[src/rtl/frame_draw_scheduler.sv]
// Per-frame sequencer: erase every enabled client, broadcast one move enable, redraw
// every enabled client, while arbitrating the single VGA write port between them.
module frame_draw_scheduler #(
  parameter int unsigned N_CLIENTS    = 3,
  parameter logic [2:0]  ERASE_COLOUR = 3'b000,
  parameter int unsigned TIMEOUT      = 1023
) (
  input  logic                    clk,
  input  logic                    reset,
  input  logic                    frame_tick,
  input  logic [N_CLIENTS-1:0]    client_mask,
  input  logic [10*N_CLIENTS-1:0] client_x,
  input  logic [10*N_CLIENTS-1:0] client_y,
  input  logic [3*N_CLIENTS-1:0]  client_col,
  input  logic [N_CLIENTS-1:0]    client_we,
  input  logic [N_CLIENTS-1:0]    client_done,
  output logic [N_CLIENTS-1:0]    client_draw,
  output logic                    move_en,
  output logic [9:0]              vga_x,
  output logic [9:0]              vga_y,
  output logic [2:0]              vga_colour,
  output logic                    vga_we,
  output logic                    busy,
  output logic                    overrun,
  output logic                    timeout_err
);
  localparam int unsigned IDX_W = (N_CLIENTS > 1) ? $clog2(N_CLIENTS) : 1;
  localparam int unsigned WD_W  = 10;
  localparam logic [WD_W-1:0] WD_LAST = WD_W'(TIMEOUT - 1);

  typedef enum logic [2:0] {
    IDLE, E_START, E_WAIT, MOVE, D_START, D_WAIT
  } state_t;

  state_t               state;
  logic [IDX_W-1:0]     idx;
  logic [N_CLIENTS-1:0] mask_q;
  logic [WD_W-1:0]      wdog;

  logic                 tick_ok, low_ok, nxt_ok;
  logic [IDX_W-1:0]     tick_idx, low_idx, nxt_idx;
  logic                 done_sel, wd_hit, active;

  function automatic logic [N_CLIENTS-1:0] onehot(input logic [IDX_W-1:0] i);
    onehot    = '0;
    onehot[i] = 1'b1;
  endfunction

  // Lowest enabled client (fresh mask and latched mask) and next enabled above idx.
  always_comb begin
    tick_ok  = 1'b0;
    tick_idx = '0;
    low_ok   = 1'b0;
    low_idx  = '0;
    nxt_ok   = 1'b0;
    nxt_idx  = '0;
    for (int i = N_CLIENTS - 1; i >= 0; i--) begin
      if (client_mask[i]) begin
        tick_ok  = 1'b1;
        tick_idx = IDX_W'(i);
      end
      if (mask_q[i]) begin
        low_ok  = 1'b1;
        low_idx = IDX_W'(i);
      end
      if (mask_q[i] && (i > int'(idx))) begin
        nxt_ok  = 1'b1;
        nxt_idx = IDX_W'(i);
      end
    end
  end

  assign done_sel = client_done[idx];
  assign wd_hit   = (wdog == WD_LAST);

  always_ff @(posedge clk or posedge reset) begin
    if (reset) begin
      state       <= IDLE;
      idx         <= '0;
      mask_q      <= '0;
      wdog        <= '0;
      client_draw <= '0;
      move_en     <= 1'b0;
      busy        <= 1'b0;
      overrun     <= 1'b0;
      timeout_err <= 1'b0;
    end else begin
      client_draw <= '0;
      move_en     <= 1'b0;
      if (frame_tick && (state != IDLE)) overrun <= 1'b1;
      case (state)
        IDLE: begin
          if (frame_tick) begin
            mask_q <= client_mask;
            busy   <= 1'b1;
            if (tick_ok) begin
              state       <= E_START;
              idx         <= tick_idx;
              client_draw <= onehot(tick_idx);
              wdog        <= '0;
            end else begin
              state   <= MOVE;
              move_en <= 1'b1;
            end
          end
        end
        E_START: state <= E_WAIT;
        E_WAIT: begin
          if (done_sel || wd_hit) begin
            if (!done_sel) timeout_err <= 1'b1;
            if (nxt_ok) begin
              state       <= E_START;
              idx         <= nxt_idx;
              client_draw <= onehot(nxt_idx);
              wdog        <= '0;
            end else begin
              state   <= MOVE;
              move_en <= 1'b1;
            end
          end else begin
            wdog <= wdog + 1'b1;
          end
        end
        MOVE: begin
          if (low_ok) begin
            state       <= D_START;
            idx         <= low_idx;
            client_draw <= onehot(low_idx);
            wdog        <= '0;
          end else begin
            state <= IDLE;
            busy  <= 1'b0;
          end
        end
        D_START: state <= D_WAIT;
        D_WAIT: begin
          if (done_sel || wd_hit) begin
            if (!done_sel) timeout_err <= 1'b1;
            if (nxt_ok) begin
              state       <= D_START;
              idx         <= nxt_idx;
              client_draw <= onehot(nxt_idx);
              wdog        <= '0;
            end else begin
              state <= IDLE;
              busy  <= 1'b0;
            end
          end else begin
            wdog <= wdog + 1'b1;
          end
        end
        default: state <= IDLE;
      endcase
    end
  end

  // Only the selected client reaches the VGA port, and only while it owns a pass slot.
  always_comb begin
    active     = (state == E_START) || (state == E_WAIT) ||
                 (state == D_START) || (state == D_WAIT);
    vga_x      = '0;
    vga_y      = '0;
    vga_we     = 1'b0;
    vga_colour = '0;
    if (active) begin
      vga_x      = client_x[10*idx +: 10];
      vga_y      = client_y[10*idx +: 10];
      vga_we     = client_we[idx];
      vga_colour = ((state == E_START) || (state == E_WAIT)) ? ERASE_COLOUR
                                                              : client_col[3*idx +: 3];
    end
  end
endmodule

[config.mk]
export PLATFORM = asap7
export DESIGN_NAME = frame_draw_scheduler
export DESIGN_NICKNAME = d
export VERILOG_FILES = /design/src/rtl/frame_draw_scheduler.sv
export SDC_FILE = /design/constraint.sdc
export NUM_CORES = 1
export LEC_CHECK = 0
export BUFFER_PORTS_ARGS = -buffer_cell BUFx2_ASAP7_75t_R
export CAP_MARGIN = 20
export CORE_ASPECT_RATIO = 1.4
export CORE_MARGIN = 1
export CORE_UTILIZATION = 45
export CORNER = BC
export DETAILED_ROUTE_END_ITERATION = 7
export PLACE_DENSITY = 0.78
export SYNTH_ARGS = -nofsm -noshare
export SYNTH_HDL_FRONTEND = slang
export SYNTH_SLANG_ARGS = --single-unit
[constraint.sdc]
# times in ps, capacitances in fF
create_clock -name clk -period 230 [get_ports clk]
set_clock_uncertainty 15 [all_clocks]
set_input_delay 23 -clock clk [delete_from_list [all_inputs] [get_ports clk]]
set_output_delay 23 -clock clk [all_outputs]
set_load 2 [all_outputs]
==> results.txt, run 1 <==
Synthesized area: 34.4 sq um
Dpl hpwl: 760 microns
Number of remaining DRC errors: 0
Sw frac: 27.1%
Fmax achieved: 4120 MHz
Share of cells above drive strength 1: 56.0%
Synth cell types: 35
Yosys top cell by area: DFFASRHQNx1
Post-synth top area share: 27.5%
Max IR drop VDD: 3.07 mV
Wirelength per Cell: 1.87 microns
Number of nets in the layout: 537
RSZ-0062 raised after global routing: yes
Tmin final: 243 ps
Area grow syn2layout: 45.9%
Max_slew headroom: 51.5%
Clk network pwr share: 37.2%
Fillers: 409
Max Cap Viol: 0
CP startpoint kind: flip-flop
Crit end category: primary output
Core Area: 75.3 sq um
Slew Viols, Final: 0
Reg-to-reg critical path endpoint: wdog[2]
Flop2flop setup slack: -12 ps
R2R cell count: 10
Failing checks: setup timing
Leading register cell type out of synthesis: DFFASRHQNx1
First-pass GRT wire length: 1.50 mm
DR iter-0 viols: 57
Final Hold Fails: 0
Placed insts: 507
Clock Sink Count: 25
Worst r2r src: idx[0]
Finished Core Util: 66.7%
CP Data Arrival Time: 205 ps
Clock Tree Buf Depth: 2
Seq/Total Area, Yosys: 27.5%
WHS Endpoint: client_draw[0]
WL final: 995 microns
Power Dens Cells: 5300 nW/um^2
Status: finished with violations
Die width: 9.39 microns
Leading post-synthesis cells by cell area: DFFASRHQNx1 (28%), AND2x2 (14%), AO22x1 (9.1%)
Via density: 6.50
CTS tree: built
Register share of total power: 43.3%
Hold Crit Class: input pin to flip-flop
FFs w/ async S/R, synth: 100%
Top cells by count, synth: AND2x2 (56), AO21x1 (34), INVx1 (27), DFFASRHQNx1 (25), AO22x1 (24)
Critical Path RT: 192 ps
Hold path start: frame_tick
I/O Buffers: 111
Tot Pwr: 266 uW
Post-synthesis register bit count: 25
Die ar.: 116 sq um
Sw Pwr: 72.0 uW
Leak pwr: 35.5 nW
Worst-Skew Late Latency: 39 ps
I/O pin total: 112
Logic pwr share: 19.5%
# diodes: 0
Gp weighted congestion: 0.550
Post-place setup slack: -4.14 ps
Cells after Synth: 285
Worst-path clk slew: 35 ps
Number of global-route vias before repair: 3260
Syn_area_per_cell: 0.121 sq um
Internal power: 194 uW
Detail Route Antenna Nets: 0
Row Count: 38
Final setup fails: 41
Total Routing Usage GR: 9.86%
Ys Warns: 1
Non-filler instance count after layout: 531
Post-route worst setup slack: -12.7 ps
Worst-Margin Slew: 155 ps
Via count: 3451
Count leader, synth: AND2x2
Largest net degree at the start of global routing: 26
Final worst-path cycle share: 106%
Peak fanout along the critical path: 6
Initial DRT Pass Iterations: 3
Global route overflow: 0
Initial cell density of the core: 45.7%
Setup CP Type: flip-flop to primary output
CTS H-tree lvls: 1
Num CTS Buffers: 3
Die Height: 12.4 microns
Hold Path Stages: 3
Root Buffer: BUFx2
-- per-stage QoR --
stage | cell area (sq um) | setup TNS (ps) | hold WS, ps
2_1_floorplan | 35.6 | -292 | 11.5
3_3_place_gp | 46.9 | -5.29 | 22.1
3_5_place_dp | 46.9 | -11.3 | 22.4
4_1_cts | 48.5 | -307 | 0.274
5_1_grt | 50.2 | -515 | 0.218
6_report | 50.2 | -344 | 0.323
-- area by class of cell --
class                           count  area (sq um)  area share, %
Multi-Input combinational cell    215          22.9           45.6
Timing Repair Buffer              159          12.9           25.7
Sequential cell                    25          9.48           18.9
Tap cell                           76          2.22           4.41
Inverter                           27          1.20           2.38
Tie cell                           25          1.09           2.18
Clock buffer                        4         0.452          0.900
-- registers in the layout, summed over array words and instances, names as in the netlist --
register	cells
busy	1
client_draw	3
idx	2
mask_q	3
move_en	1
overrun	1
state	3
timeout_err	1
wdog	10
-- worst max-delay path, stage by stage, from the launching register on --
cell         delay, ps
DFFASRHQNx1         50
BUFx6f              19
BUFx4f              17
AND2x2              16
AO21x1              15
AO22x1              18
AND2x2              14
BUFx2               15
-- timing repair --
item | 4_1_cts | 5_1_grt
endpoints found under the hold margin | 7 | 0
cloned | 0 | 4
setup buffers | 3 | 4
resized for setup | 7 | 30
setup endpoints to repair | 40 | 43
pin swaps | 5 | 9
hold buffers | 9 | 0
-- kinds of logic (layout without fill, tap and decap cells) --
| logic type | count (synthesis) | in the layout | synth area share, % |
|---|---|---|---|
| other | 1 | 25 | 0.127 |
| xor gates and xnor gates | 2 | 3 | 0.931 |
| AOI/OAI and AO/OA | 107 | 107 | 35.0 |
| and+or+nand+nor | 104 | 105 | 28.0 |
| buffers and inverters | 46 | 190 | 8.43 |
| DFF | 25 | 25 | 27.5 |
-- worst max-delay path by stage --
stage / start / to / slack [ps] / cells after the start
after detailed placement: wdog[8] / wdog[9] / -4 / 7
after global routing: idx[0] / wdog[2] / -17 / 10
after CTS: idx[0] / vga_x[5] / -11 / 6
after global placement: wdog[8] / wdog[9] / -3 / 7
final: idx[0] / vga_colour[2] / -13 / 7
after floorplan: wdog[6] / wdog[3] / -28 / 7
-- routing by layer --
layer	track usage (%)	vias to the layer above	share of wire [%]	routed length [microns]
M1	-	1322	-	-
M2	22.1	1838	32	322
M3	21.2	248	51	505
M4	1.77	43	13	126
M5	2.56	0	4.0	40
M6	0	0	0	0
M7	0	-	0	0
-- layout by cell type (no fill, tap or decap), types with 4 or more instances in the layout --
cell | synthesis | layout
AND2x4 | 1 | 9
TIEHIx1 | 1 | 25
DFFASRHQNx1 | 25 | 25
OA21x2 | 11 | 11
OR2x2 | 4 | 4
AO21x1 | 34 | 34
NOR2x1 | 5 | 5
BUFx2 | 16 | 109
AND2x2 | 56 | 48
OR3x1 | 11 | 11
OAI21x1 | 8 | 8
INVx1 | 27 | 26
NAND2x1 | 7 | 6
BUFx6f | 2 | 8
BUFx3 | 0 | 42
OR4x1 | 6 | 6
AOI21x1 | 10 | 10
AND3x1 | 7 | 7
AO22x1 | 24 | 24
-- power groups by stage --
stage | registers [mW] | clock network [mW] | logic, mW
final | 0.115 | 0.0989 | 0.0519
after global routing | 0.115 | 0.104 | 0.0544
after CTS | 0.115 | 0.0992 | 0.0508
after detailed placement | 0.119 | 0 | 0.0475
after global placement | 0.119 | 0 | 0.0471
after floorplan | 0.119 | 0 | 0.0150
Note: power is estimated with default switching activity, not from simulation.
==> run 2, diff against run 1 <==
Settings changed: MAX_ROUTING_LAYER set to M5.
==> run 2 against run 1 <==
Compared with the run above: the flow still finishes with violations (setup timing); utilization up 2.1 points; flip-flop and latch count unchanged; worst hold slack better by 0.80 ps; combinational power up 3%; die area unchanged; via count up 1.8%; fmax up 0.87%; total power up 0.17%; final cell count up 0.38%; sequential share of layout area down 0.58 points; critical endpoint is now vga_y[9]; highest routed layer unchanged.
==> results.txt, run 2 (synthesized netlist as in run 1, its figures left out) <==
Final Hold Fails: 0
CTS H-tree lvls: 1
Max IR drop VDD: 3.20 mV
Placed insts: 506
Gp weighted congestion: 0.561
Post-route cell area: 51.8 sq um
Status: finished with violations
First-pass GRT wire length: 1.57 mm
Hold Crit Class: input pin to flip-flop
Global route overflow: 0
Commonest non-fill, non-tap cell in the layout: BUFx2
CP Data Arrival Time: 203 ps
Number of nets in the layout: 539
Worst-Skew Late Latency: 38 ps
Detail Route Antenna Nets: 0
Dpl hpwl: 751 microns
Die ar.: 116 sq um
Max Cap Viol: 0
Worst-path clk slew: 32 ps
Initial DRT Pass Iterations: 4
Number of remaining DRC errors: 0
Setup_tns: -241 ps
CTS tree: built
Share of cells above drive strength 1: 56.5%
Wirelength per Cell: 1.92 microns
Number of global-route vias before repair: 3261
Crit end category: primary output
Finished Core Util: 68.8%
I/O pin total: 112
M2 Wirelength: 329 microns
Critical Path RT: 192 ps
Via count: 3512
CP startpoint kind: flip-flop
Peak fanout along the critical path: 8
Tmin final: 241 ps
Failing checks: setup timing
Final setup fails: 38
Worst setup path startpoint: idx[0]
CP max stage delay: 50 ps
Post-route worst setup slack: -10.6 ps
Area grow syn2layout: 50.6%
Power Dens Cells: 5140 nW/um^2
RSZ-0062 raised after global routing: yes
Hold Path Stages: 3
Fillers: 379
Area after DPL: 46.8 sq um
Fmax achieved: 4160 MHz
Largest Register: wdog
Clock Sink Count: 25
Largest net degree at the start of global routing: 26
Most frequent cells in the layout: BUFx2 (99), BUFx3 (53), AO21x1 (34)
Post-place setup slack: -4.18 ps
Flop2flop setup slack: -10 ps
Reg-to-reg critical path endpoint: wdog[9]
Die Height: 12.4 microns
Via density: 6.59
Non-filler instance count after layout: 533
Slew Viols, Final: 0
WHS Endpoint: mask_q[1]
Root Buffer: BUFx2
Clock Tree Buf Depth: 2
M4 WL: 131 microns
Hold WS: 1.12 ps
M3 wire len: 505 microns
Core Area: 75.3 sq um
Worst r2r src: wdog[8]
Tot Pwr: 267 uW
WL final: 1.02 mm
Setup CP Type: flip-flop to primary output
R2R cell count: 7
# diodes: 0
Largest register FFs: 10
Num CTS Buffers: 3
Hold path start: client_mask[1]
Row Count: 38
Die width: 9.39 microns
DR iter-0 viols: 69
Leak pwr: 38.3 nW
Final worst-path cycle share: 105%
Total Routing Usage GR: 13.8%
Worst-Margin Slew: 153 ps
Initial cell density of the core: 45.7%
Slowest cell on crit path: DFFASRHQNx1
Max_slew headroom: 52.1%
Crit-path cells: BUFx3 > BUFx6f > AND2x4 > AO21x1 > AO22x1 > AND2x2 > BUFx3
Crit-path most repeated cell: BUFx3
I/O Buffers: 111
run 2: cell types whose count changed in the layout (fill, tap and decap cells not counted):
| cell | before | now |
|---|---|---|
| AND2x4 | 9 | 25 |
| AND2x2 | 48 | 33 |
| BUFx3 | 42 | 53 |
| BUFx2 | 109 | 99 |
| BUFx12f | 0 | 2 |
| BUFx4f | 3 | 1 |
| AND2x6 | 1 | 0 |
| BUFx6f | 8 | 9 |
| INVx2 | 1 | 0 |
| INVx4 | 0 | 1 |
| NOR2x1 | 5 | 4 |
| NOR2x2 | 1 | 2 |
run 2: cell type report:
cell class / instances / area (sq um) / area share (%)
flip-flops and latches: 25 / 9.48 / 18.3
well taps: 76 / 2.22 / 4.27
inverters: 27 / 1.22 / 2.36
clock buffers: 4 / 0.452 / 0.872
repair buffers: 161 / 13.6 / 26.2
multi-input cells: 215 / 23.8 / 45.9
tie cells: 25 / 1.09 / 2.11
run 2: worst max-delay path by stage:
stage / slack [ps] / to / cells after the start
floorplan: -28 / wdog[3] / 7
global placement: -3 / wdog[9] / 7
detailed placement: -4 / wdog[9] / 7
CTS: -10 / wdog[9] / 7
global route: -15 / wdog[9] / 7
finish: -11 / vga_y[9] / 7
run 2: worst max-delay path: cells and delay by family (launching register included):
kind	cells	cell delay, ps
AOI/OAI and AO/OA	2	34
buffers and inverters	3	49
DFF	1	50
and+or+nand+nor	2	30
run 2: what timing repair did:
item                                    in CTS  in global routing
hold buffers                                 9                  0
gates resized for setup                     48                 25
cloned                                       5                  0
setup buffers                                9                  0
pin swaps                                    9                 17
endpoints found under the setup margin      40                 43
hold endpoints to repair                     8                  0
run 2: per-layer routing:
layer | vias up | track usage, % | share of wire, %
M2 | 1871 | 22.4 | 32
M6 | 0 | - | 0
M3 | 269 | 23.0 | 49
M7 | - | - | 0
M4 | 47 | 1.95 | 13
M5 | 0 | 3.73 | 5.6
M1 | 1325 | - | -
run 2: where the power goes:
group | switching [mW] | internal, mW
Combinational | 0.0217 | 0.0315
Sequential | 0 | 0.115
Clock | 0.0507 | 0.0475
==> run 3, diff against run 2 <==
Settings changed: ABC_AREA set to 1, CORE_UTILIZATION 45 to 47, PLACE_DENSITY 0.78 to 0.8.
==> run 3 against run 2 <==
Compared with the run above: the flow still finishes with violations (setup timing); worst hold slack gained 1.6 ps; synthesized cell count grew 16%; largest cell class unchanged; fmax shrank 0.16%.
==> results.txt, run 3 <==
Dpl hpwl: 741 microns
Synthesized area: 38.8 sq um
Most frequent cells in the layout: BUFx2 (97), OA21x2 (45), NAND2x1 (43)
Crit-path leading delay family: buffers and inverters
Total Routing Usage GR: 11.8%
Max IR drop VDD: 9.04 mV
Max Cap Viol: 0
Hold WS: 2.72 ps
Clock Tree Buf Depth: 2
Final worst-path cycle share: 105%
Die Height: 12.8 microns
Synth cell types: 25
FFs w/ async S/R, synth: 100%
Adder-Cell Fraction of Synth Area: 0%
Num CTS Buffers: 3
WL final: 973 microns
Critical Path RT: 192 ps
Initial cell density of the core: 48.4%
Detail Route Antenna Nets: 0
Slowest cell on crit path: DFFASRHQNx1
Worst Path Buf+Inv: 4
Worst-Margin Slew: 159 ps
Post-synthesis xor/xnor area fraction: 3.30%
CTS H-tree lvls: 1
Number of nets in the layout: 576
Fmax achieved: 4150 MHz
Finished Core Util: 68.7%
M4 WL: 144 microns
Final setup fails: 31
Gp weighted congestion: 0.574
CTS tree: built
Share of cells above drive strength 1: 53.8%
Clock Sink Count: 25
Worst-path clk slew: 30 ps
I/O Buffers: 111
Post-synthesis register bit count: 25
Max_slew headroom: 50.5%
Row Count: 39
Wirelength per Cell: 1.70 microns
CP Data Arrival Time: 203 ps
Slew Viols, Final: 0
CP max stage delay: 47 ps
# diodes: 0
Crit end category: primary output
Yosys top cell by area: DFFASRHQNx1
Area grow syn2layout: 41.9%
Leading register cell type out of synthesis: DFFASRHQNx1
Worst-Skew Late Latency: 38 ps
Setup_tns: -246 ps
Cells after Synth: 331
Power Dens Cells: 34900 nW/um^2
Leak pwr: 33.3 nW
Status: finished with violations
Crit-path most repeated cell: BUFx6f
M2 Wirelength: 304 microns
Number of remaining DRC errors: 0
Simple-gate share of the synthesized area: 32.1%
Leading post-synthesis cells by cell area: DFFASRHQNx1 (24%), OA21x2 (12%), NAND2x1 (10%)
Final Hold Fails: 0
Post-place setup slack: 6.37 ps
First-pass GRT wire length: 1.46 mm
Hold Crit Class: input pin to asynchronous set/reset pin
Root Buffer: BUFx2
Largest register FFs: 10
RSZ-0062 raised after global routing: yes
Core Area: 80.2 sq um
Initial DRT Pass Iterations: 4
Seq/Total Area, Yosys: 24.4%
Post-synth top area share: 24.4%
DR iter-0 viols: 49
Crit-path cells: BUFx6f > AND3x1 > INVx1 > NAND2x1 > AO21x2 > BUFx6f > AND2x2 > BUFx3
Global route overflow: 0
Setup CP Type: flip-flop to primary output
Peak fanout along the critical path: 5
Largest Register: wdog
Die width: 9.68 microns
Commonest non-fill, non-tap cell in the layout: BUFx2
M3 wire len: 485 microns
Compound-gate portion of the synthesized area: 30.9%
Syn_area_per_cell: 0.117 sq um
I/O pin total: 112
Main combinational cell family by area after synthesis: simple AND/OR/NAND/NOR gates
Post-route worst setup slack: -11.0 ps
Count leader, synth: NAND2x1
Via density: 5.90
Largest net degree at the start of global routing: 28
Ys Warns: 1
Failing checks: setup timing
Die ar.: 123 sq um
Tmin final: 241 ps
Number of global-route vias before repair: 3177
CP startpoint kind: flip-flop
Via count: 3376
Top cells by count, synth: NAND2x1 (46), OA21x2 (45), INVx1 (33), AO21x1 (31), NOR2x1 (28)
==> run 3: changes by cell type after synthesis, moves of 11 or more <==
cell / before / now
AND2x2: 56 / 27
AO22x1: 24 / 3
NAND2x1: 7 / 46
NOR2x1: 5 / 28
OA21x2: 11 / 45
OAI21x1: 8 / 26
OR3x1: 11 / 0
==> run 3: through the flow <==
| step | total power, mW | std cells | instance area [sq um] |
|---|---|---|---|
| after floorplan | 1.29 | 355 | 39.9 |
| after global placement | 1.50 | 540 | 49.7 |
| after detailed placement | 1.50 | 540 | 49.7 |
| after CTS | 1.73 | 564 | 52.5 |
| after global routing | 1.99 | 572 | 55.1 |
| final | 1.92 | 572 | 55.1 |
==> run 3: layer usage <==
layer | track usage, % | vias up | share of wire, %
M5 | 2.85 | 0 | 3.8
M6 | - | 0 | 0
M1 | - | 1368 | -
M3 | 18.8 | 226 | 50
M4 | 2.09 | 38 | 15
M2 | 20.4 | 1744 | 31
M7 | - | - | 0
==> run 3: kinds of logic (layout without fill, tap and decap cells) <==
group,Yosys count,count (layout)
AND/OR/NAND/NOR,126,126
other,1,25
AO/OA/AOI/OAI,115,115
XOR/XNOR,8,8
flip-flops,25,25
buffers and inverters,56,195
==> run 3: worst paths after layout <==
path | start | endpoint | slack [ps] | cells past startpoint
hold / removal | reset | client_draw[0] | 3 | 2
min in group clk | frame_tick | overrun | 10 | 4
setup / recovery | state[2] | vga_y[8] | -11 | 8
max in group asynchronous | reset | idx[0] | 167 | 2
hold reg to reg | timeout_err | timeout_err | 24 | 1
setup reg to reg | state[2] | wdog[6] | -4 | 11
==> run 3: final cells by class <==
class / instances / area [sq um]
multi-input cells: 249 / 26.9
fillers: 420 / 25.1
repair buffers: 151 / 12.9
flip-flops and latches: 25 / 9.48
well taps: 78 / 2.27
inverters: 40 / 1.95
tie cells: 25 / 1.09
clock buffers: 4 / 0.452
==> run 3: worst register-to-register path, delay by kind of cell, from the launching register on <==
kind                   cells  stage delay [ps]
DFF                        1               47
buffers and inverters      4               70
and+or+nand+nor            5               73
AOI/OAI and AO/OA          2               17
==> run 3: where the power goes <==
group	internal, mW	switching [mW]
Clock	0.0474	0.0511
Sequential	0.187	0.0442
Combinational	0.809	0.786
Total	1.04	0.881
==> run 3: what timing repair did <==
item,CTS,global route
resized for setup,29,52
setup buffers,11,6
pin swaps,9,6
hold endpoints to repair,5,0
gates cloned,2,2
endpoints found under the setup margin,24,38
hold buffers,7,0
